## config.mk

```make
export PLATFORM = ihp-sg13g2
export DESIGN_NAME = cmd_fetch_flat
export DESIGN_NICKNAME = d
export VERILOG_FILES = /design/src/rtl/cmd_fetch_if.sv /design/src/rtl/cmd_fetch.sv /design/src/flat_wrapper.sv
export SDC_FILE = /design/constraint.sdc
export NUM_CORES = 1
export LEC_CHECK = 0
export BUFFER_PORTS_ARGS = -buffer_cell sg13g2_buf_4
export CORE_MARGIN = 30
export CORE_UTILIZATION = 42
export DETAILED_ROUTE_END_ITERATION = 16
export PLACE_DENSITY_LB_ADDON = 0.25
export SETUP_SLACK_MARGIN = 0.05
export SYNTH_ARGS = -nofsm -noshare
export SYNTH_HDL_FRONTEND = slang
export SYNTH_SLANG_ARGS = --single-unit
```

## constraint.sdc

```tcl
create_clock -name clk -period 2.6 [get_ports clk]
set_input_delay 0.26 -clock clk [delete_from_list [all_inputs] [get_ports clk]]
set_output_delay 0.26 -clock clk [all_outputs]
set_load 0.02 [all_outputs]
```

## src/rtl/cmd_fetch_if.sv

```systemverilog
// Fetcher <-> memory/decoder/host bundle: read port, command handshake, control and status.
// master = cmd_fetch; slave = the memory/decoder/host side.
interface cmd_fetch_if #(
  parameter int CMD_WIDTH  = 128,
  parameter int ADDR_WIDTH = 8,
  parameter int CNT_WIDTH  = 32
);
  logic                  start;
  logic [ADDR_WIDTH-1:0] start_addr;
  logic [ADDR_WIDTH-1:0] read_address;
  logic [CMD_WIDTH-1:0]  cmd_in;
  logic [CMD_WIDTH-1:0]  cmd_out;
  logic [ADDR_WIDTH-1:0] cmd_addr;
  logic                  cmd_valid;
  logic                  cmd_ready;
  logic                  jump_en;
  logic [ADDR_WIDTH-1:0] jump_addr;
  logic                  stop;
  logic                  busy;
  logic [CNT_WIDTH-1:0]  cmd_count;

  modport master (
    input  start, start_addr, cmd_in, cmd_ready, jump_en, jump_addr, stop,
    output read_address, cmd_out, cmd_addr, cmd_valid, busy, cmd_count
  );

  modport slave (
    output start, start_addr, cmd_in, cmd_ready, jump_en, jump_addr, stop,
    input  read_address, cmd_out, cmd_addr, cmd_valid, busy, cmd_count
  );
endinterface

```

## src/rtl/cmd_fetch.sv

```systemverilog
// Command fetch sequencer: one command per cycle from a 1-cycle registered-address memory.
// Latency start->valid 1 cycle; on stall the current address is re-read so cmd_out holds.
module cmd_fetch #(
  parameter int CMD_WIDTH  = 128,
  parameter int ADDR_WIDTH = 8,
  parameter int CNT_WIDTH  = 32
) (
  input  logic         clk,
  input  logic         reset_n,
  cmd_fetch_if.master  bus
);

  typedef enum logic {IDLE, RUN} state_t;

  state_t                state;
  logic [ADDR_WIDTH-1:0] cur_addr;
  logic [ADDR_WIDTH-1:0] next_addr;
  logic [ADDR_WIDTH-1:0] rd_addr;
  logic [CNT_WIDTH-1:0]  cmd_count;
  logic                  accept;

  assign accept    = (state == RUN) & bus.cmd_ready;
  assign next_addr = bus.jump_en ? bus.jump_addr : cur_addr + ADDR_WIDTH'(1);

  // The address presented now is the word seen on cmd_in next cycle, so it
  // must already reflect this cycle's accept to avoid a bubble.
  always_comb begin
    rd_addr = cur_addr;
    case (state)
      IDLE: if (bus.start && reset_n) rd_addr = bus.start_addr;
      RUN:  if (accept && !bus.stop)  rd_addr = next_addr;
      default: rd_addr = cur_addr;
    endcase
  end

  always_ff @(posedge clk) begin
    if (!reset_n) begin
      state     <= IDLE;
      cur_addr  <= '0;
      cmd_count <= '0;
    end else begin
      case (state)
        IDLE: begin
          if (bus.start) begin
            cur_addr <= bus.start_addr;
            state    <= RUN;
          end
        end
        RUN: begin
          if (accept) begin
            cmd_count <= cmd_count + CNT_WIDTH'(1);
            if (bus.stop) state    <= IDLE;
            else          cur_addr <= next_addr;
          end
        end
        default: state <= IDLE;
      endcase
    end
  end

  assign bus.read_address = rd_addr;
  assign bus.cmd_out      = bus.cmd_in;
  assign bus.cmd_addr     = cur_addr;
  assign bus.cmd_valid    = (state == RUN);
  assign bus.busy         = (state == RUN);
  assign bus.cmd_count    = cmd_count;

endmodule
```

## src/flat_wrapper.sv

```systemverilog
// flat-port wrapper written by rule: the top's interface ports become plain ports
module cmd_fetch_flat 
#(
  parameter int CMD_WIDTH  = 128,
  parameter int ADDR_WIDTH = 8,
  parameter int CNT_WIDTH  = 32
)
  (clk, reset_n, bus_start, bus_start_addr, bus_cmd_in, bus_cmd_ready, bus_jump_en, bus_jump_addr, bus_stop, bus_read_address, bus_cmd_out, bus_cmd_addr, bus_cmd_valid, bus_busy, bus_cmd_count);
  cmd_fetch_if #(.CMD_WIDTH(CMD_WIDTH), .ADDR_WIDTH(ADDR_WIDTH), .CNT_WIDTH(CNT_WIDTH)) bus_i ();
  input  logic clk;
  input  logic reset_n;
  input wire logic [$bits(bus_i.start)-1:0] bus_start;
  input wire logic [$bits(bus_i.start_addr)-1:0] bus_start_addr;
  input wire logic [$bits(bus_i.cmd_in)-1:0] bus_cmd_in;
  input wire logic [$bits(bus_i.cmd_ready)-1:0] bus_cmd_ready;
  input wire logic [$bits(bus_i.jump_en)-1:0] bus_jump_en;
  input wire logic [$bits(bus_i.jump_addr)-1:0] bus_jump_addr;
  input wire logic [$bits(bus_i.stop)-1:0] bus_stop;
  output wire logic [$bits(bus_i.read_address)-1:0] bus_read_address;
  output wire logic [$bits(bus_i.cmd_out)-1:0] bus_cmd_out;
  output wire logic [$bits(bus_i.cmd_addr)-1:0] bus_cmd_addr;
  output wire logic [$bits(bus_i.cmd_valid)-1:0] bus_cmd_valid;
  output wire logic [$bits(bus_i.busy)-1:0] bus_busy;
  output wire logic [$bits(bus_i.cmd_count)-1:0] bus_cmd_count;
  assign bus_i.start = bus_start;
  assign bus_i.start_addr = bus_start_addr;
  assign bus_i.cmd_in = bus_cmd_in;
  assign bus_i.cmd_ready = bus_cmd_ready;
  assign bus_i.jump_en = bus_jump_en;
  assign bus_i.jump_addr = bus_jump_addr;
  assign bus_i.stop = bus_stop;
  assign bus_read_address = bus_i.read_address;
  assign bus_cmd_out = bus_i.cmd_out;
  assign bus_cmd_addr = bus_i.cmd_addr;
  assign bus_cmd_valid = bus_i.cmd_valid;
  assign bus_busy = bus_i.busy;
  assign bus_cmd_count = bus_i.cmd_count;
  cmd_fetch #(.CMD_WIDTH(CMD_WIDTH), .ADDR_WIDTH(ADDR_WIDTH), .CNT_WIDTH(CNT_WIDTH)) u_core (.clk(clk), .reset_n(reset_n), .bus(bus_i));
endmodule
```

* Word-level counts from Yosys, hierarchy flattened
Index checks and enable logic that the tools add are counted.
** Word-level totals
- Word-level logic and storage cells :: 27
- Output and inout port bits :: 178
- Register bits after elaboration :: 41
- Bits of input ports :: 150
** Cells by class
- Equal/unequal tests :: 3
- Bitwise logic cells :: 2
- Mux-type cells :: 12
- $add $sub $neg :: 2
- Reduce and logical (&&, ||, !) cells :: 5
** Operators by type and width (number)
- $mux W8 :: 6
- $add A32 B1 Y32 const B :: 1
- $pmux W8 S2 :: 2
- $add A8 B1 Y8 const B :: 1
- $ne A2 B2 Y1 const B :: 3
- $mux W1 :: 3
- $reduce_and A3 Y1 :: 1
- $logic_and A1 B1 Y1 :: 2
- $pmux W1 S2 :: 1
- $reduce_and A2 Y1 :: 1
- $and A1 B1 Y1 :: 1
- $logic_not A1 Y1 :: 1
- $not A1 Y1 :: 1

* Logic depth before layout (Yosys ltp)
Gate-level depths: netlist of run 1.
- Word-level depth :: 5
- Depth in mapped cells :: 7
- Depth with buffers taken out :: 5

* Worst setup path before layout of run 1
No wires, ideal clock.
- Path type :: register to output
- Start point :: reg u_core.state, in the netlist u_core.bus.busy
- End point :: out bus_read_address[0]
- Path buffers :: 1
- Cell stages (with the launch flop) :: 6
- Required time :: 2.340 ns
- Arrival time :: 1.145 ns
- Slack :: 1.195 ns
- Cell sequence :: dfrbpq_1 -> buf_2 -> nand2_1 -> nor2_1 -> nor2_1 -> a221oi_1
** On the way
- Cells in the longest elaborated chain, start to end :: 4
- Elaborated cells between the ends (all ways) :: 5
- Those cells by class :: mux (2); bitwise (2); reduce/logical (1)
** RTL lines
- start: declaration :: line cmd_fetch.sv:15 : state_t state;
- start signal: assignment :: line cmd_fetch.sv:38 : state <= IDLE;
- start signal: assignment :: line cmd_fetch.sv:46 : state <= RUN;
- start signal: assignment :: line cmd_fetch.sv:52 : if (bus.stop) state <= IDLE;
- $and A1 B1 Y1 :: line cmd_fetch.sv:22 : assign accept = (state == RUN) & bus.cmd_ready;
- $logic_and A1 B1 Y1 :: line cmd_fetch.sv:31 : RUN: if (accept && !bus.stop) rd_addr = next_addr;
- $mux W8 :: line cmd_fetch.sv:31
- $pmux W8 S2 (*) :: line cmd_fetch.sv:29 : case (state)
- end: declaration :: line flat_wrapper.sv:19 : output wire logic [$bits(bus_i.read_address)-1:0] bus_read_address;
Every way passes the cells marked *; elsewhere a longest branch is shown, timed or not.

* Worst setup path in the final report of run 1
Ends and elaborated chain as after synthesis.

==> impl_results.html, run 1 <==
<table>
<tr><th>Metric</th><th>Value</th></tr>
<tr><th colspan="2">Status</th></tr>
<tr><td>Result of the run</td><td>finished clean</td></tr>
<tr><th colspan="2">Clocking</th></tr>
<tr><td>Reg clk slew, reported paths</td><td>approximately 0.040 ns</td></tr>
<tr><td>Post-CTS setup buffer count</td><td>0</td></tr>
<tr><td>Cell chosen for the clock root</td><td>sg13g2_buf_4</td></tr>
<tr><td>Worst-case clock buffer depth</td><td>2</td></tr>
<tr><td>Clock buffer count from CTS</td><td>9</td></tr>
<tr><td>CTS H-Tree Depth</td><td>3</td></tr>
<tr><td>Post_cts resized</td><td>0</td></tr>
<tr><td>Number of clock sinks</td><td>41</td></tr>
<tr><td>Clock Latency Late Sink</td><td>between 0.2 and 0.25 ns</td></tr>
<tr><td>Post-CTS Hold Fix Bufs</td><td>0</td></tr>
<tr><td>Clock tree from TritonCTS</td><td>done</td></tr>
<tr><th colspan="2">Critical path</th></tr>
<tr><td>Nature of the critical path startpoint</td><td>register</td></tr>
<tr><td>Class of the most critical setup path</td><td>register to output port</td></tr>
<tr><td>Setup crit end kind</td><td>output port</td></tr>
<tr><td>Critical path cell sequence</td><td>buf_1, nand2_1, nor2_1, nor2_1, a221oi_1, buf_4</td></tr>
<tr><td>Reg-to-reg startpoint</td><td>u_core.bus.cmd_count[0]</td></tr>
<tr><td>Cell seen most often among critical-path stages</td><td>sg13g2_nor2_1</td></tr>
<tr><td>Crit Path Max Fanout</td><td>8</td></tr>
<tr><td>Register-to-register setup slack</td><td>between 1 and 1.5 ns</td></tr>
<tr><td>Path depth of the worst reg2reg path</td><td>6</td></tr>
<tr><td>Crit path largest cell delay</td><td>0.28 ns</td></tr>
<tr><td>Critical Path Source</td><td>u_core.bus.busy</td></tr>
<tr><td>Critical R2R Capture</td><td>u_core.bus.cmd_count[24]</td></tr>
<tr><td>Worst EP arrival</td><td>1.55 ns</td></tr>
<tr><td>Slowest stage cell on the critical path</td><td>sg13g2_nor2_1</td></tr>
<tr><td>Required time of the critical path</td><td>2.34 ns</td></tr>
<tr><th colspan="2">Floorplan</th></tr>
<tr><td>Die X-Extent</td><td>173.1 µm</td></tr>
<tr><td>Tapcell count</td><td>0</td></tr>
<tr><td>Die H</td><td>173.1 µm</td></tr>
<tr><td># IOs</td><td>328</td></tr>
<tr><td>Core Footprint</td><td>12370 µm²</td></tr>
<tr><td>Number of core rows</td><td>29</td></tr>
<tr><td>Die footprint</td><td>29960 µm²</td></tr>
<tr><td>Effective utilization at floorplan</td><td>43.45%</td></tr>
<tr><th colspan="2">STA</th></tr>
<tr><td>Slew Viols, Final</td><td>0</td></tr>
<tr><td>Slew of the pin with the lowest slew margin</td><td>0.4624 ns</td></tr>
<tr><td>Unrepaired setup endpoints after global routing</td><td>no</td></tr>
<tr><td>Final cycle utilization of the critical path</td><td>a little over two thirds</td></tr>
<tr><td>Number of hold-slack violations in the final timing report</td><td>0</td></tr>
<tr><td>Setup violations, final</td><td>0</td></tr>
<tr><td>Slew margin rel.</td><td>81.56%</td></tr>
<tr><td>Clock tree skew after final layout</td><td>0.008444 ns</td></tr>
<tr><td>Post-route worst hold slack</td><td>~0.19 ns</td></tr>
<tr><td>Fmax</td><td>around 550 MHz</td></tr>
<tr><td>Minimum clock period</td><td>~1.8 ns</td></tr>
<tr><td>Pins over their fanout limit</td><td>0</td></tr>
<tr><td>Setup TNS</td><td>0 ns</td></tr>
<tr><th colspan="2">Hold path</th></tr>
<tr><td>Start point of the worst min-delay path</td><td>bus_stop</td></tr>
<tr><td>Terminating pin of the worst hold path</td><td>u_core.bus.busy</td></tr>
<tr><td>Number of cells on the worst hold path</td><td>2</td></tr>
<tr><td>Min-Delay Path Class</td><td>input pin to register</td></tr>
<tr><th colspan="2">Synth</th></tr>
<tr><td>Gate count of the mapped netlist</td><td>roughly 400</td></tr>
<tr><td>Largest cells by area after synthesis</td><td>sg13g2_dfrbpq_1 (37%), sg13g2_buf_1 (19%), sg13g2_and2_1 (6.8%)</td></tr>
<tr><td>Share of the synthesized area in the top cell type</td><td>37.39%</td></tr>
<tr><td>Area of the mapped netlist</td><td>5372 µm²</td></tr>
<tr><td>Sequential area share after synthesis</td><td>a little under two fifths</td></tr>
<tr><td>Unique cell type count in the Yosys netlist</td><td>27</td></tr>
<tr><td>Register bit count reported by yosys</td><td>41</td></tr>
<tr><td>Synthesis Warnings</td><td>1</td></tr>
<tr><td>Per-instance average area after synthesis</td><td>13.14 µm²</td></tr>
<tr><td>Cell taking the most area after synthesis</td><td>sg13g2_dfrbpq_1</td></tr>
<tr><td>Flip-flop cell with the highest count after synthesis</td><td>sg13g2_dfrbpq_1</td></tr>
<tr><th colspan="2">Route</th></tr>
<tr><td>Vias per cell</td><td>approximately 5.9</td></tr>
<tr><td>Via total after detailed routing</td><td>2400</td></tr>
<tr><td>Antenna Nets Post-Route</td><td>0</td></tr>
<tr><td>First-iteration detailed-routing DRC count</td><td>127</td></tr>
<tr><td>DRC violations left</td><td>0</td></tr>
<tr><td>Sum of routed wire length over all layers</td><td>12.33 mm</td></tr>
<tr><td>Number of iterations in the first detailed-routing pass</td><td>5</td></tr>
<tr><td>Wire length per cell after detailed routing</td><td>around 30 µm</td></tr>
<tr><th colspan="2">Placement</th></tr>
<tr><td>Placer's final routability congestion estimate</td><td>0.5594</td></tr>
<tr><td>Total of buffers placed on input and output ports</td><td>71</td></tr>
<tr><td>Half-perimeter wire length of the detailed placement result</td><td>10.26 mm</td></tr>
<tr><th colspan="2">GRT</th></tr>
<tr><td>Number of global-route vias before repair</td><td>between 2000 and 2500</td></tr>
<tr><td>Metal3 GRT Util</td><td>between 10% and 20%</td></tr>
<tr><td>Remaining Overflow, GRT</td><td>0</td></tr>
<tr><td>Total routing usage reported by global routing</td><td>roughly 5.3%</td></tr>
<tr><td>Top Usage Layer GRT</td><td>Metal2</td></tr>
<tr><td>First-pass GRT wire length</td><td>17.69 mm</td></tr>
<tr><td>GR Metal4 Demand/Resource</td><td>0.5238%</td></tr>
<tr><td>Pin count of the biggest net entering global routing</td><td>9</td></tr>
<tr><td>Initial antenna violation count</td><td>0</td></tr>
<tr><td>GR Util Metal2</td><td>a little over a tenth</td></tr>
<tr><th colspan="2">Final layout</th></tr>
<tr><td>Filler Cells Inserted</td><td>approximately 750</td></tr>
<tr><td>Combined area of the multi-input logic cells</td><td>2234 µm²</td></tr>
<tr><td>Inserted Diodes</td><td>0</td></tr>
<tr><td>Synth-to-Final Area Change</td><td>9.929%</td></tr>
<tr><td>Fraction of layout cells with a size suffix above 1</td><td>20.15%</td></tr>
<tr><td>Number of nets at the end of the flow</td><td>about 550</td></tr>
<tr><td>Area occupied by registers</td><td>2009 µm²</td></tr>
<tr><th colspan="2">Pwr</th></tr>
<tr><td>Cell leakage power</td><td>roughly 0.43 µW</td></tr>
<tr><td>Worst IR Drop VDD</td><td>approximately 2100 µV</td></tr>
<tr><td>Pwr per Cell Area</td><td>224.4 nW/µm²</td></tr>
<tr><th colspan="2">Run</th></tr>
<tr><td>Max-cap check violation count</td><td>0</td></tr>
</table>
==> cell families (layout without fill, tap and decap cells) <==
logic type / after synthesis / count (layout) / synth area share, %
and+or+nand+nor: 126 / 126 / 22.12
DFF: 41 / 41 / 37.39
buffers and inverters: 155 / 113 / 20.91
AOI/OAI and AO/OA: 46 / 46 / 8.442
other: 1 / 41 / 0.1351
xor gates and xnor gates: 37 / 37 / 9.997
muxes: 3 / 3 / 1.013
==> state kept, by name, summed over array words and instances, names as in the netlist <==
signal and count:
u_core.bus.cmd_addr 8, u_core.bus.busy 1, u_core.bus.cmd_count 32
==> stage by stage <==
| step | area (µm²) | utilization [%] | instances | total power [µW] | worst slack, ns |
|---|---|---|---|---|---|
| 4_1_cts | 5906 | 47.76 | 407 | 1339 | 0.7902 |
| 3_5_place_dp | 5737 | 46.40 | 391 | 1052 | 0.9127 |
| 6_report | 5906 | 47.76 | 407 | 1325 | 0.7882 |
| 5_1_grt | 5906 | 47.76 | 407 | 1377 | 0.6434 |
| 3_3_place_gp | 5737 | 46.40 | 391 | 1051 | 0.9915 |
| 2_1_floorplan | 5663 | - | 449 | 1072 | 1.195 |
==> final cells by class <==
class                   instances  area share, %
tie cells                      41          5.038
clock inverters                 7         0.6452
repair buffers                 85          19.17
clock buffers                   9          2.212
multi-input cells             212          37.82
flip-flops and latches         41          34.01
inverters                      12          1.106
==> cells in the final DEF, fill, tap and decap left out <==
master	netlist	routed
sg13g2_a21oi_1	18	18
sg13g2_and4_1	7	7
sg13g2_nand3b_1	1	1
sg13g2_and3_1	3	3
sg13g2_dfrbpq_1	41	41
sg13g2_nand2_1	19	19
sg13g2_and4_2	1	1
sg13g2_nand3_1	12	12
sg13g2_and2_1	40	40
sg13g2_nand2b_1	3	3
sg13g2_xor2_1	12	12
sg13g2_nor3_1	4	4
sg13g2_nand4_1	11	11
sg13g2_nor4_2	1	1
sg13g2_nor2_1	14	14
sg13g2_inv_1	12	19
sg13g2_xnor2_1	25	25
sg13g2_tiehi	1	41
sg13g2_a221oi_1	6	6
sg13g2_a22oi_1	2	2
sg13g2_o21ai_1	20	20
sg13g2_buf_1	140	14
sg13g2_mux2_1	3	3
sg13g2_nor2b_1	3	3
sg13g2_nor4_1	7	7
sg13g2_buf_4	0	80
==> worst max path at each step <==
stage	end
detailed placement	u_core.bus.cmd_count[18]
global placement	u_core.bus.cmd_count[24]
global route	bus_read_address[5]
CTS	bus_read_address[0]
floorplan	bus_read_address[0]
finish	bus_read_address[0]
==> critical path, delay by kind of cell (launching register included) <==
| kind | cells | cell delay [ns] |
|---|---|---|
| AO/OA/AOI/OAI | 1 | 0.21 |
| flip-flops | 1 | 0.20 |
| AND/OR/NAND/NOR | 3 | 0.63 |
| buffers and inverters | 2 | 0.28 |
==> power by group <==
part | total, µW | switching [µW] | internal [µW]
clock network | 284 | 149 | 135
logic | 159 | 86.0 | 72.6
registers | 882 | 14.5 | 868
==> synth_stat cells (2+ instances only) <==
cell	number
sg13g2_a22oi_1	2
sg13g2_nand4_1	11
sg13g2_nor4_1	7
sg13g2_nand2_1	19
sg13g2_o21ai_1	20
sg13g2_buf_1	140
sg13g2_inv_1	12
sg13g2_dfrbpq_1	41
sg13g2_nor3_1	4
sg13g2_nand3_1	12
sg13g2_and4_1	7
sg13g2_a21oi_1	18
sg13g2_and2_1	40
sg13g2_xor2_1	12
sg13g2_nor2_1	14
sg13g2_xnor2_1	25
sg13g2_mux2_1	3
sg13g2_and3_1	3
sg13g2_nor2b_1	3
sg13g2_a221oi_1	6
sg13g2_buf_2	2
sg13g2_nand2b_1	3
==> metal layers <==
metal | share of wire [%] | wire [µm]
Metal5 | 0.057 | 7
Metal2 | 45 | 5520
Metal4 | 3.2 | 393
Metal3 | 52 | 6413
Power figures use the tool's default switching activity.
==> run 2, diff against run 1 <==
Settings changed: CORE_UTILIZATION 42 to 39.
Clock period 2.6 ns to 1.7 ns, I/O delays scaled along.
==> run 2 against run 1 <==
Effect of this change: sequential power rose by 53%; utilization shrank 2.8 points; design area grew 1.0%; routed wire length is 5.2% lower; clock power grew 55%; largest power group unchanged; highest routed layer is now Metal4.
==> impl_results.html, run 2 (synthesis gave the netlist of run 1 again) <==
<table>
<tr><th>Metric</th><th>Value</th></tr>
<tr><th colspan="2">Clocking</th></tr>
<tr><td>Worst-case clock buffer depth</td><td>2 (unchanged)</td></tr>
<tr><td>Post-CTS Hold Fix Bufs</td><td>0 (unchanged)</td></tr>
<tr><td>Number of clock sinks</td><td>41 (unchanged)</td></tr>
<tr><td>Clock tree from TritonCTS</td><td>done</td></tr>
<tr><td>Clock buffer count from CTS</td><td>9 (unchanged)</td></tr>
<tr><td>Clock Latency Late Sink</td><td>0.22 ns (about the same)</td></tr>
<tr><td>Reg clk slew, reported paths</td><td>0.05 ns (about the same)</td></tr>
<tr><td>Post_cts resized</td><td>0 (unchanged)</td></tr>
<tr><td>Cell chosen for the clock root</td><td>sg13g2_buf_4</td></tr>
<tr><td>Post-CTS setup buffer count</td><td>0 (unchanged)</td></tr>
<tr><td>CTS H-Tree Depth</td><td>3 (unchanged)</td></tr>
<tr><th colspan="2">Placement</th></tr>
<tr><td>Total of buffers placed on input and output ports</td><td>71 (unchanged)</td></tr>
<tr><td>Area post-placement</td><td>5790 µm² (+0.92%)</td></tr>
<tr><td>Half-perimeter wire length of the detailed placement result</td><td>9.681 mm (-5.6%)</td></tr>
<tr><td>Placer's final routability congestion estimate</td><td>0.5537 (-1.0%)</td></tr>
<tr><th colspan="2">Final layout</th></tr>
<tr><td>Flip-flop count of the largest register after layout</td><td>32 (unchanged)</td></tr>
<tr><td>Most frequent cells in the layout</td><td>sg13g2_buf_4 (80), sg13g2_dfrbpq_1 (41), sg13g2_tiehi (41), sg13g2_and2_1 (39), sg13g2_xnor2_1 (25)</td></tr>
<tr><td>Design Area, Final</td><td>5966 µm² (+1.0%)</td></tr>
<tr><td>Inserted Diodes</td><td>0 (unchanged)</td></tr>
<tr><td>Fraction of layout cells with a size suffix above 1</td><td>20.77% (+0.63 points)</td></tr>
<tr><td>Synth-to-Final Area Change</td><td>11.04%</td></tr>
<tr><td>Register with the highest flop count</td><td>u_core.bus.cmd_count</td></tr>
<tr><td>Most common library cell in the layout ignoring fill and taps</td><td>sg13g2_buf_4</td></tr>
<tr><td>Filler Cells Inserted</td><td>839 (+12%)</td></tr>
<tr><td>Number of nets at the end of the flow</td><td>559 (+1.3%)</td></tr>
<tr><th colspan="2">Critical path</th></tr>
<tr><td>Critical path cell sequence</td><td>and4_2, and3_1, xor2_1, o21ai_1, o21ai_1, buf_4</td></tr>
<tr><td>Setup crit end kind</td><td>output port</td></tr>
<tr><td>Required time of the critical path</td><td>1.53 ns (-0.81 ns)</td></tr>
<tr><td>Path depth of the worst reg2reg path</td><td>7 (+1)</td></tr>
<tr><td>Cell seen most often among critical-path stages</td><td>sg13g2_o21ai_1</td></tr>
<tr><td>Nature of the critical path startpoint</td><td>register</td></tr>
<tr><td>Crit path largest cell delay</td><td>0.28 ns (about the same)</td></tr>
<tr><td>Crit Path Max Fanout</td><td>7 (-1)</td></tr>
<tr><td>Critical R2R Capture</td><td>u_core.bus.cmd_addr[3]</td></tr>
<tr><td>Register-to-register setup slack</td><td>0.36 ns (-0.70 ns)</td></tr>
<tr><td>Worst path buffer plus inverter count</td><td>1 (-1)</td></tr>
<tr><td>Worst EP arrival</td><td>1.40 ns (-0.15 ns)</td></tr>
<tr><td>Reg-to-reg startpoint</td><td>u_core.bus.busy</td></tr>
<tr><td>Cell type group with the largest total delay on the critical path</td><td>simple AND/OR/NAND/NOR gates</td></tr>
<tr><td>Slowest stage cell on the critical path</td><td>sg13g2_dfrbpq_1</td></tr>
<tr><td>Class of the most critical setup path</td><td>register to output port</td></tr>
<tr><th colspan="2">STA</th></tr>
<tr><td>Pins over their fanout limit</td><td>0 (unchanged)</td></tr>
<tr><td>Post-route worst hold slack</td><td>0.09366 ns (-0.09576 ns)</td></tr>
<tr><td>Slew of the pin with the lowest slew margin</td><td>0.3719 ns (-0.09045 ns)</td></tr>
<tr><td>Final cycle utilization of the critical path</td><td>92.18%</td></tr>
<tr><td>Slew Viols, Final</td><td>0 (unchanged)</td></tr>
<tr><td>Fmax</td><td>between 600 and 700 MHz</td></tr>
<tr><td>Slew margin rel.</td><td>85.17% (+3.6 points)</td></tr>
<tr><td>Clock tree skew after final layout</td><td>0.003994 ns (-0.004450 ns)</td></tr>
<tr><td>Number of hold-slack violations in the final timing report</td><td>0 (unchanged)</td></tr>
<tr><td>Setup violations, final</td><td>0 (unchanged)</td></tr>
<tr><td>Unrepaired setup endpoints after global routing</td><td>yes</td></tr>
<tr><td>Minimum clock period</td><td>1.567 ns</td></tr>
<tr><td>Setup TNS</td><td>0 ns (unchanged)</td></tr>
<tr><th colspan="2">Floorplan</th></tr>
<tr><td>Die footprint</td><td>31460 µm² (+5.0%)</td></tr>
<tr><td># IOs</td><td>328 (unchanged)</td></tr>
<tr><td>Core Footprint</td><td>13280 µm² (+7.4%)</td></tr>
<tr><td>Tapcell count</td><td>0 (unchanged)</td></tr>
<tr><td>Number of core rows</td><td>30 (+3.4%)</td></tr>
<tr><td>Die H</td><td>177.4 µm (+2.5%)</td></tr>
<tr><td>Effective utilization at floorplan</td><td>40.45% (-3.0 points)</td></tr>
<tr><td>Die X-Extent</td><td>177.4 µm (+2.5%)</td></tr>
<tr><th colspan="2">Route</th></tr>
<tr><td>Routed length on Metal2</td><td>5.324 mm (-3.6%)</td></tr>
<tr><td>Via total after detailed routing</td><td>2409 (+0.38%)</td></tr>
<tr><td>Number of iterations in the first detailed-routing pass</td><td>5 (unchanged)</td></tr>
<tr><td>DRC violations left</td><td>0 (unchanged)</td></tr>
<tr><td>Vias per cell</td><td>5.819 (-1.3%)</td></tr>
<tr><td>Wire length per cell after detailed routing</td><td>28.25 µm (-6.8%)</td></tr>
<tr><td>Routed wl Metal4</td><td>158 µm (-60%)</td></tr>
<tr><td>Antenna Nets Post-Route</td><td>0 (unchanged)</td></tr>
<tr><td>First-iteration detailed-routing DRC count</td><td>107 (-16%)</td></tr>
<tr><td>Sum of routed wire length over all layers</td><td>11.70 mm (-5.2%)</td></tr>
<tr><td>Metal3 WL post-DR</td><td>6.213 mm (-3.1%)</td></tr>
<tr><th colspan="2">Pwr</th></tr>
<tr><td>Worst IR Drop VDD</td><td>2897 µV (+39%)</td></tr>
<tr><td>Pwr per Cell Area</td><td>340.4 nW/µm² (+52%)</td></tr>
<tr><td>Cell leakage power</td><td>0.4838 µW (+12%)</td></tr>
<tr><td>Pwr Total</td><td>2030 µW (+53%)</td></tr>
<tr><th colspan="2">GRT</th></tr>
<tr><td>Pin count of the biggest net entering global routing</td><td>9 (unchanged)</td></tr>
<tr><td>Number of global-route vias before repair</td><td>2577 (+3.7%)</td></tr>
<tr><td>Initial antenna violation count</td><td>0 (unchanged)</td></tr>
<tr><td>Total routing usage reported by global routing</td><td>4.946% (-0.38 points)</td></tr>
<tr><td>First-pass GRT wire length</td><td>17.37 mm (-1.8%)</td></tr>
<tr><td>Remaining Overflow, GRT</td><td>0 (unchanged)</td></tr>
<tr><th colspan="2">Status</th></tr>
<tr><td>Result of the run</td><td>finished clean</td></tr>
<tr><th colspan="2">Hold path</th></tr>
<tr><td>Start point of the worst min-delay path</td><td>bus_stop</td></tr>
<tr><td>Terminating pin of the worst hold path</td><td>u_core.bus.busy</td></tr>
<tr><td>Min-Delay Path Class</td><td>input pin to register</td></tr>
<tr><td>Number of cells on the worst hold path</td><td>2 (unchanged)</td></tr>
<tr><th colspan="2">Run</th></tr>
<tr><td>Max-cap check violation count</td><td>0 (unchanged)</td></tr>
</table>
run 2: changes by cell type in the layout (fill, tap and decap cells not counted):
cell / before / now
sg13g2_buf_1: 14 / 20
sg13g2_and4_2: 1 / 2
sg13g2_nor2_1: 14 / 13
sg13g2_nor2_2: 0 / 1
sg13g2_buf_2: 0 / 1
sg13g2_and2_1: 40 / 39
sg13g2_and2_2: 0 / 1
sg13g2_and4_1: 7 / 6
run 2: stage by stage:
stage | setup WS [ns] | std cells | util [%]
2_1_floorplan | 0.3846 | 449 | -
3_3_place_gp | 0.3780 | 398 | 43.59
3_5_place_dp | 0.3489 | 398 | 43.59
4_1_cts | 0.08190 | 414 | 44.86
5_1_grt | 0.01553 | 414 | 44.92
6_report | 0.1329 | 414 | 44.92
run 2: power breakdown:
| part | switching, µW | internal (µW) | total (µW) |
|---|---|---|---|
| sequential | 20.3 | 1330 | 1350 |
| combinational | 132 | 113 | 245 |
| clock | 231 | 207 | 439 |
run 2: worst max-delay path by stage:
stage | from | endpoint | depth (start not counted)
after global routing | u_core.bus.cmd_addr[1] | bus_read_address[7] | 6
after global placement | bus_cmd_ready | u_core.bus.cmd_count[13] | 7
after floorplan | u_core.bus.busy | bus_read_address[0] | 5
after detailed placement | u_core.bus.busy | bus_read_address[5] | 6
after CTS | u_core.bus.busy | bus_read_address[5] | 6
final | u_core.bus.cmd_addr[1] | bus_read_address[7] | 6
run 2: metal layers:
metal	vias up	part of all wire [%]	GRT usage (%)
Metal1	1220	-	-
Metal2	1127	46	9.962
Metal3	62	53	9.610
Metal4	0	1.4	0.2126
Metal5	-	0	0
run 2: final cells by class:
cell class              count  area [µm²]  area share [%]
multi-input cells         212        2241           37.56
flip-flops and latches     41        2009           33.67
repair buffers             92        1185           19.86
tie cells                  41       297.6           4.988
clock buffers               9       130.6           2.190
inverters                  12       65.32           1.095
clock inverters             7       38.10          0.6387
==> run 3, diff against run 2 <==
--- a/config.mk
+++ b/config.mk
@@ -10,4 +10,5 @@
 export CORE_UTILIZATION = 39
 export DETAILED_ROUTE_END_ITERATION = 16
+export GPL_TIMING_DRIVEN = 0
 export PLACE_DENSITY_LB_ADDON = 0.25
 export SETUP_SLACK_MARGIN = 0.05
==> constraint.sdc (replaced) <==
create_clock -name clk -period 1.7 [get_ports clk]
set_input_delay 0.34 -clock clk [delete_from_list [all_inputs] [get_ports clk]]
set_output_delay 0.34 -clock clk [all_outputs]
set_load 0.02 [all_outputs]
==> run 3 against run 2 <==
Effect of this change: critical path type unchanged; highest routed layer unchanged; sequential share of layout area is 11 points lower; utilization rose by 23 points; final cell count increased by 68%; sequential power is essentially flat; register-to-register slack got worse by 0.13 ns; maximum frequency down 2.6%; largest cell class is now buffers.
==> impl_results.html, run 3 (synthesis gave the netlist of run 1 again) <==
<table>
<tr><th>Metric</th><th>Value</th></tr>
<tr><th colspan="2">Floorplan</th></tr>
<tr><td>Effective utilization at floorplan</td><td>40.45% (unchanged)</td></tr>
<tr><td>Die H</td><td>177.4 µm (unchanged)</td></tr>
<tr><td>Die X-Extent</td><td>177.4 µm (unchanged)</td></tr>
<tr><td># IOs</td><td>328 (unchanged)</td></tr>
<tr><td>Number of core rows</td><td>30 (unchanged)</td></tr>
<tr><td>Die footprint</td><td>31460 µm² (unchanged)</td></tr>
<tr><td>Core Footprint</td><td>13280 µm² (unchanged)</td></tr>
<tr><td>Tapcell count</td><td>0 (unchanged)</td></tr>
<tr><th colspan="2">GRT</th></tr>
<tr><td>Total routing usage reported by global routing</td><td>9.308% (+4.4 points)</td></tr>
<tr><td>Initial antenna violation count</td><td>0 (unchanged)</td></tr>
<tr><td>GR Util Metal2</td><td>25.58% (+16 points)</td></tr>
<tr><td>First-pass GRT wire length</td><td>30.61 mm (+76%)</td></tr>
<tr><td>GR Metal4 Demand/Resource</td><td>0% (-0.21 points)</td></tr>
<tr><td>Pin count of the biggest net entering global routing</td><td>9 (unchanged)</td></tr>
<tr><td>Number of global-route vias before repair</td><td>3441 (+34%)</td></tr>
<tr><td>Metal3 GRT Util</td><td>13.06% (+3.4 points)</td></tr>
<tr><td>Remaining Overflow, GRT</td><td>0 (unchanged)</td></tr>
<tr><td>Top Usage Layer GRT</td><td>Metal2</td></tr>
<tr><th colspan="2">Route</th></tr>
<tr><td>DRC violations left</td><td>0 (unchanged)</td></tr>
<tr><td>First-iteration detailed-routing DRC count</td><td>141 (+32%)</td></tr>
<tr><td>Vias per cell</td><td>4.821 (-17%)</td></tr>
<tr><td>Via total after detailed routing</td><td>3346 (+39%)</td></tr>
<tr><td>Wire length per cell after detailed routing</td><td>32.91 µm (+16%)</td></tr>
<tr><td>Antenna Nets Post-Route</td><td>0 (unchanged)</td></tr>
<tr><td>Number of iterations in the first detailed-routing pass</td><td>4 (-1)</td></tr>
<tr><td>Sum of routed wire length over all layers</td><td>22.84 mm (+95%)</td></tr>
<tr><th colspan="2">Clocking</th></tr>
<tr><td>Number of clock sinks</td><td>41 (unchanged)</td></tr>
<tr><td>Reg clk slew, reported paths</td><td>0.04 ns (about the same)</td></tr>
<tr><td>Cell chosen for the clock root</td><td>sg13g2_buf_4</td></tr>
<tr><td>Clock Latency Late Sink</td><td>0.23 ns (about the same)</td></tr>
<tr><td>Post-CTS Hold Fix Bufs</td><td>0 (unchanged)</td></tr>
<tr><td>Worst-case clock buffer depth</td><td>2 (unchanged)</td></tr>
<tr><td>Clock tree from TritonCTS</td><td>done</td></tr>
<tr><td>CTS H-Tree Depth</td><td>3 (unchanged)</td></tr>
<tr><td>Clock buffer count from CTS</td><td>9 (unchanged)</td></tr>
<tr><th colspan="2">Hold path</th></tr>
<tr><td>Start point of the worst min-delay path</td><td>bus_stop</td></tr>
<tr><td>Min-Delay Path Class</td><td>input pin to register</td></tr>
<tr><td>Terminating pin of the worst hold path</td><td>u_core.bus.busy</td></tr>
<tr><td>Number of cells on the worst hold path</td><td>2 (unchanged)</td></tr>
<tr><th colspan="2">Placement</th></tr>
<tr><td>Placer's final routability congestion estimate</td><td>0.6604 (+19%)</td></tr>
<tr><td>Half-perimeter wire length of the detailed placement result</td><td>20.39 mm (+110%)</td></tr>
<tr><td>Worst-case setup slack after placement</td><td>-0.1593 ns (-0.5083 ns)</td></tr>
<tr><td>Total of buffers placed on input and output ports</td><td>198 (+180%)</td></tr>
<tr><td>Cell Count Post-Placement</td><td>657 (+65%)</td></tr>
<tr><th colspan="2">Pwr</th></tr>
<tr><td>Pwr per Cell Area</td><td>267.5 nW/µm² (-21%)</td></tr>
<tr><td>Cell leakage power</td><td>0.3387 µW (-30%)</td></tr>
<tr><td>Worst IR Drop VDD</td><td>5127 µV (+77%)</td></tr>
<tr><th colspan="2">STA</th></tr>
<tr><td>Final setup slack of the worst path</td><td>0.09122 ns (-0.04170 ns)</td></tr>
<tr><td>Number of hold-slack violations in the final timing report</td><td>0 (unchanged)</td></tr>
<tr><td>Setup violations, final</td><td>0 (unchanged)</td></tr>
<tr><td>Final cycle utilization of the critical path</td><td>94.63% (+2.5 points)</td></tr>
<tr><td>Slew of the pin with the lowest slew margin</td><td>0.2891 ns (-0.08280 ns)</td></tr>
<tr><td>Minimum clock period</td><td>1.609 ns (+0.04170 ns)</td></tr>
<tr><td>Unrepaired setup endpoints after global routing</td><td>yes</td></tr>
<tr><td>Fmax</td><td>621.6 MHz (-2.6%)</td></tr>
<tr><td>Slew margin rel.</td><td>88.47% (+3.3 points)</td></tr>
<tr><td>Clock tree skew after final layout</td><td>0.003941 ns (-0.00005266 ns)</td></tr>
<tr><td>Slew Viols, Final</td><td>0 (unchanged)</td></tr>
<tr><td>Pins over their fanout limit</td><td>0 (unchanged)</td></tr>
<tr><th colspan="2">Final layout</th></tr>
<tr><td>Filler Cells Inserted</td><td>703 (-16%)</td></tr>
<tr><td>Synth-to-Final Area Change</td><td>67.65%</td></tr>
<tr><td>Flip-flop count of the largest register after layout</td><td>32 (unchanged)</td></tr>
<tr><td>Fraction of layout cells with a size suffix above 1</td><td>33.29% (+13 points)</td></tr>
<tr><td>Most frequent cells in the layout</td><td>sg13g2_buf_4 (208), sg13g2_buf_1 (166), sg13g2_tiehi (41), sg13g2_and2_1 (39), sg13g2_dfrbpq_1 (35)</td></tr>
<tr><td>Register with the highest flop count</td><td>u_core.bus.cmd_count</td></tr>
<tr><td>Most common library cell in the layout ignoring fill and taps</td><td>sg13g2_buf_4</td></tr>
<tr><td>Final core occ</td><td>67.81% (+23 points)</td></tr>
<tr><td>Inserted Diodes</td><td>0 (unchanged)</td></tr>
<tr><td>Number of nets at the end of the flow</td><td>839 (+50%)</td></tr>
<tr><td>Filler-free cell count of the finished design</td><td>694 (+68%)</td></tr>
<tr><th colspan="2">Critical path</th></tr>
<tr><td>Cell type group with the largest total delay on the critical path</td><td>simple AND/OR/NAND/NOR gates</td></tr>
<tr><td>Path depth of the worst reg2reg path</td><td>8 (+1)</td></tr>
<tr><td>Reg-to-reg startpoint</td><td>u_core.bus.busy</td></tr>
<tr><td>Cell seen most often among critical-path stages</td><td>sg13g2_o21ai_1</td></tr>
<tr><td>Setup crit end kind</td><td>output port</td></tr>
<tr><td>Register-to-register setup slack</td><td>0.23 ns (-0.13 ns)</td></tr>
<tr><td>Critical path cell sequence</td><td>and4_2, and3_2, xor2_1, o21ai_1, o21ai_1, buf_4</td></tr>
<tr><td>Crit path largest cell delay</td><td>0.22 ns (-0.06 ns)</td></tr>
<tr><td>Worst EP arrival</td><td>1.27 ns (-0.13 ns)</td></tr>
<tr><td>Required time of the critical path</td><td>1.36 ns (-0.17 ns)</td></tr>
<tr><td>Critical R2R Capture</td><td>u_core.bus.cmd_count[24]</td></tr>
<tr><td>Worst path buffer plus inverter count</td><td>1 (unchanged)</td></tr>
<tr><td>Slowest stage cell on the critical path</td><td>sg13g2_and4_2</td></tr>
<tr><td>Crit Path Max Fanout</td><td>4 (-3)</td></tr>
<tr><td>Nature of the critical path startpoint</td><td>register</td></tr>
<tr><td>Class of the most critical setup path</td><td>register to output port</td></tr>
<tr><th colspan="2">Status</th></tr>
<tr><td>Result of the run</td><td>finished clean</td></tr>
<tr><th colspan="2">Run</th></tr>
<tr><td>Max-cap check violation count</td><td>0 (unchanged)</td></tr>
</table>
[run 3: changes by cell type in the layout (fill, tap and decap cells not counted), moves of 3 or more]
cell             delta
sg13g2_buf_1      +146
sg13g2_buf_2        +3
sg13g2_buf_4      +128
sg13g2_buf_8        +3
sg13g2_dfrbpq_1     -6
sg13g2_dfrbpq_2     +6
[run 3: metrics by stage]
step           hold slack [ns]  TNS, ns  cell area [µm²]  total power, µW
2_1_floorplan           0.3847        0             5663             1640
6_report                0.2708        0             9007             2409
3_3_place_gp            0.3555  -0.2278             8537             1955
3_5_place_dp            0.3591   -1.259             8609             1967
5_1_grt                 0.2491        0             9007             2509
4_1_cts                 0.2505        0             8856             2413
[run 3: layout make-up]
| type | count | area (µm²) | area share [%] |
|---|---|---|---|
| Clock buffer | 9 | 130.6 | 1.450 |
| Tie cell | 41 | 297.6 | 3.304 |
| Sequential cell | 41 | 2019 | 22.42 |
| Multi-Input combinational cell | 212 | 2255 | 25.04 |
| Buffer | 142 | 1065 | 11.83 |
| Inverter | 12 | 65.32 | 0.7252 |
| Timing Repair Buffer | 230 | 3135 | 34.81 |
| Clock inverter | 7 | 38.10 | 0.4230 |
[run 3: worst max-delay path by stage]
stage | start | end | slack (ns) | cells after the start
2_1_floorplan | u_core.bus.busy | bus_read_address[0] | 0.21 | 5
3_3_place_gp | bus_cmd_ready | bus_read_address[4] | -0.06 | 6
3_5_place_dp | u_core.bus.busy | bus_read_address[5] | -0.16 | 7
4_1_cts | u_core.bus.busy | bus_read_address[5] | 0.05 | 7
5_1_grt | u_core.bus.cmd_addr[1] | bus_read_address[7] | 0.002 | 6
6_report | u_core.bus.cmd_addr[1] | bus_read_address[7] | 0.09 | 6
[run 3: power breakdown]
part / switching (µW) / total, µW / internal [µW]
Clock: 227 / 434 / 207
Sequential: 16.2 / 1350 / 1330
Combinational: 316 / 628 / 312
[run 3: metal layers]
layer / share of wire [%] / routed length [µm]
Metal2: 61 / 13870
Metal3: 38 / 8715
Metal5: 0 / 0
Metal4: 1.1 / 260
[run 3: repair_timing]
item                                    CTS  global route
gates cloned                              0             0
gates resized for setup                  12            10
pin swaps                                 2             7
setup buffers                             8            14
endpoints found under the setup margin    8            14
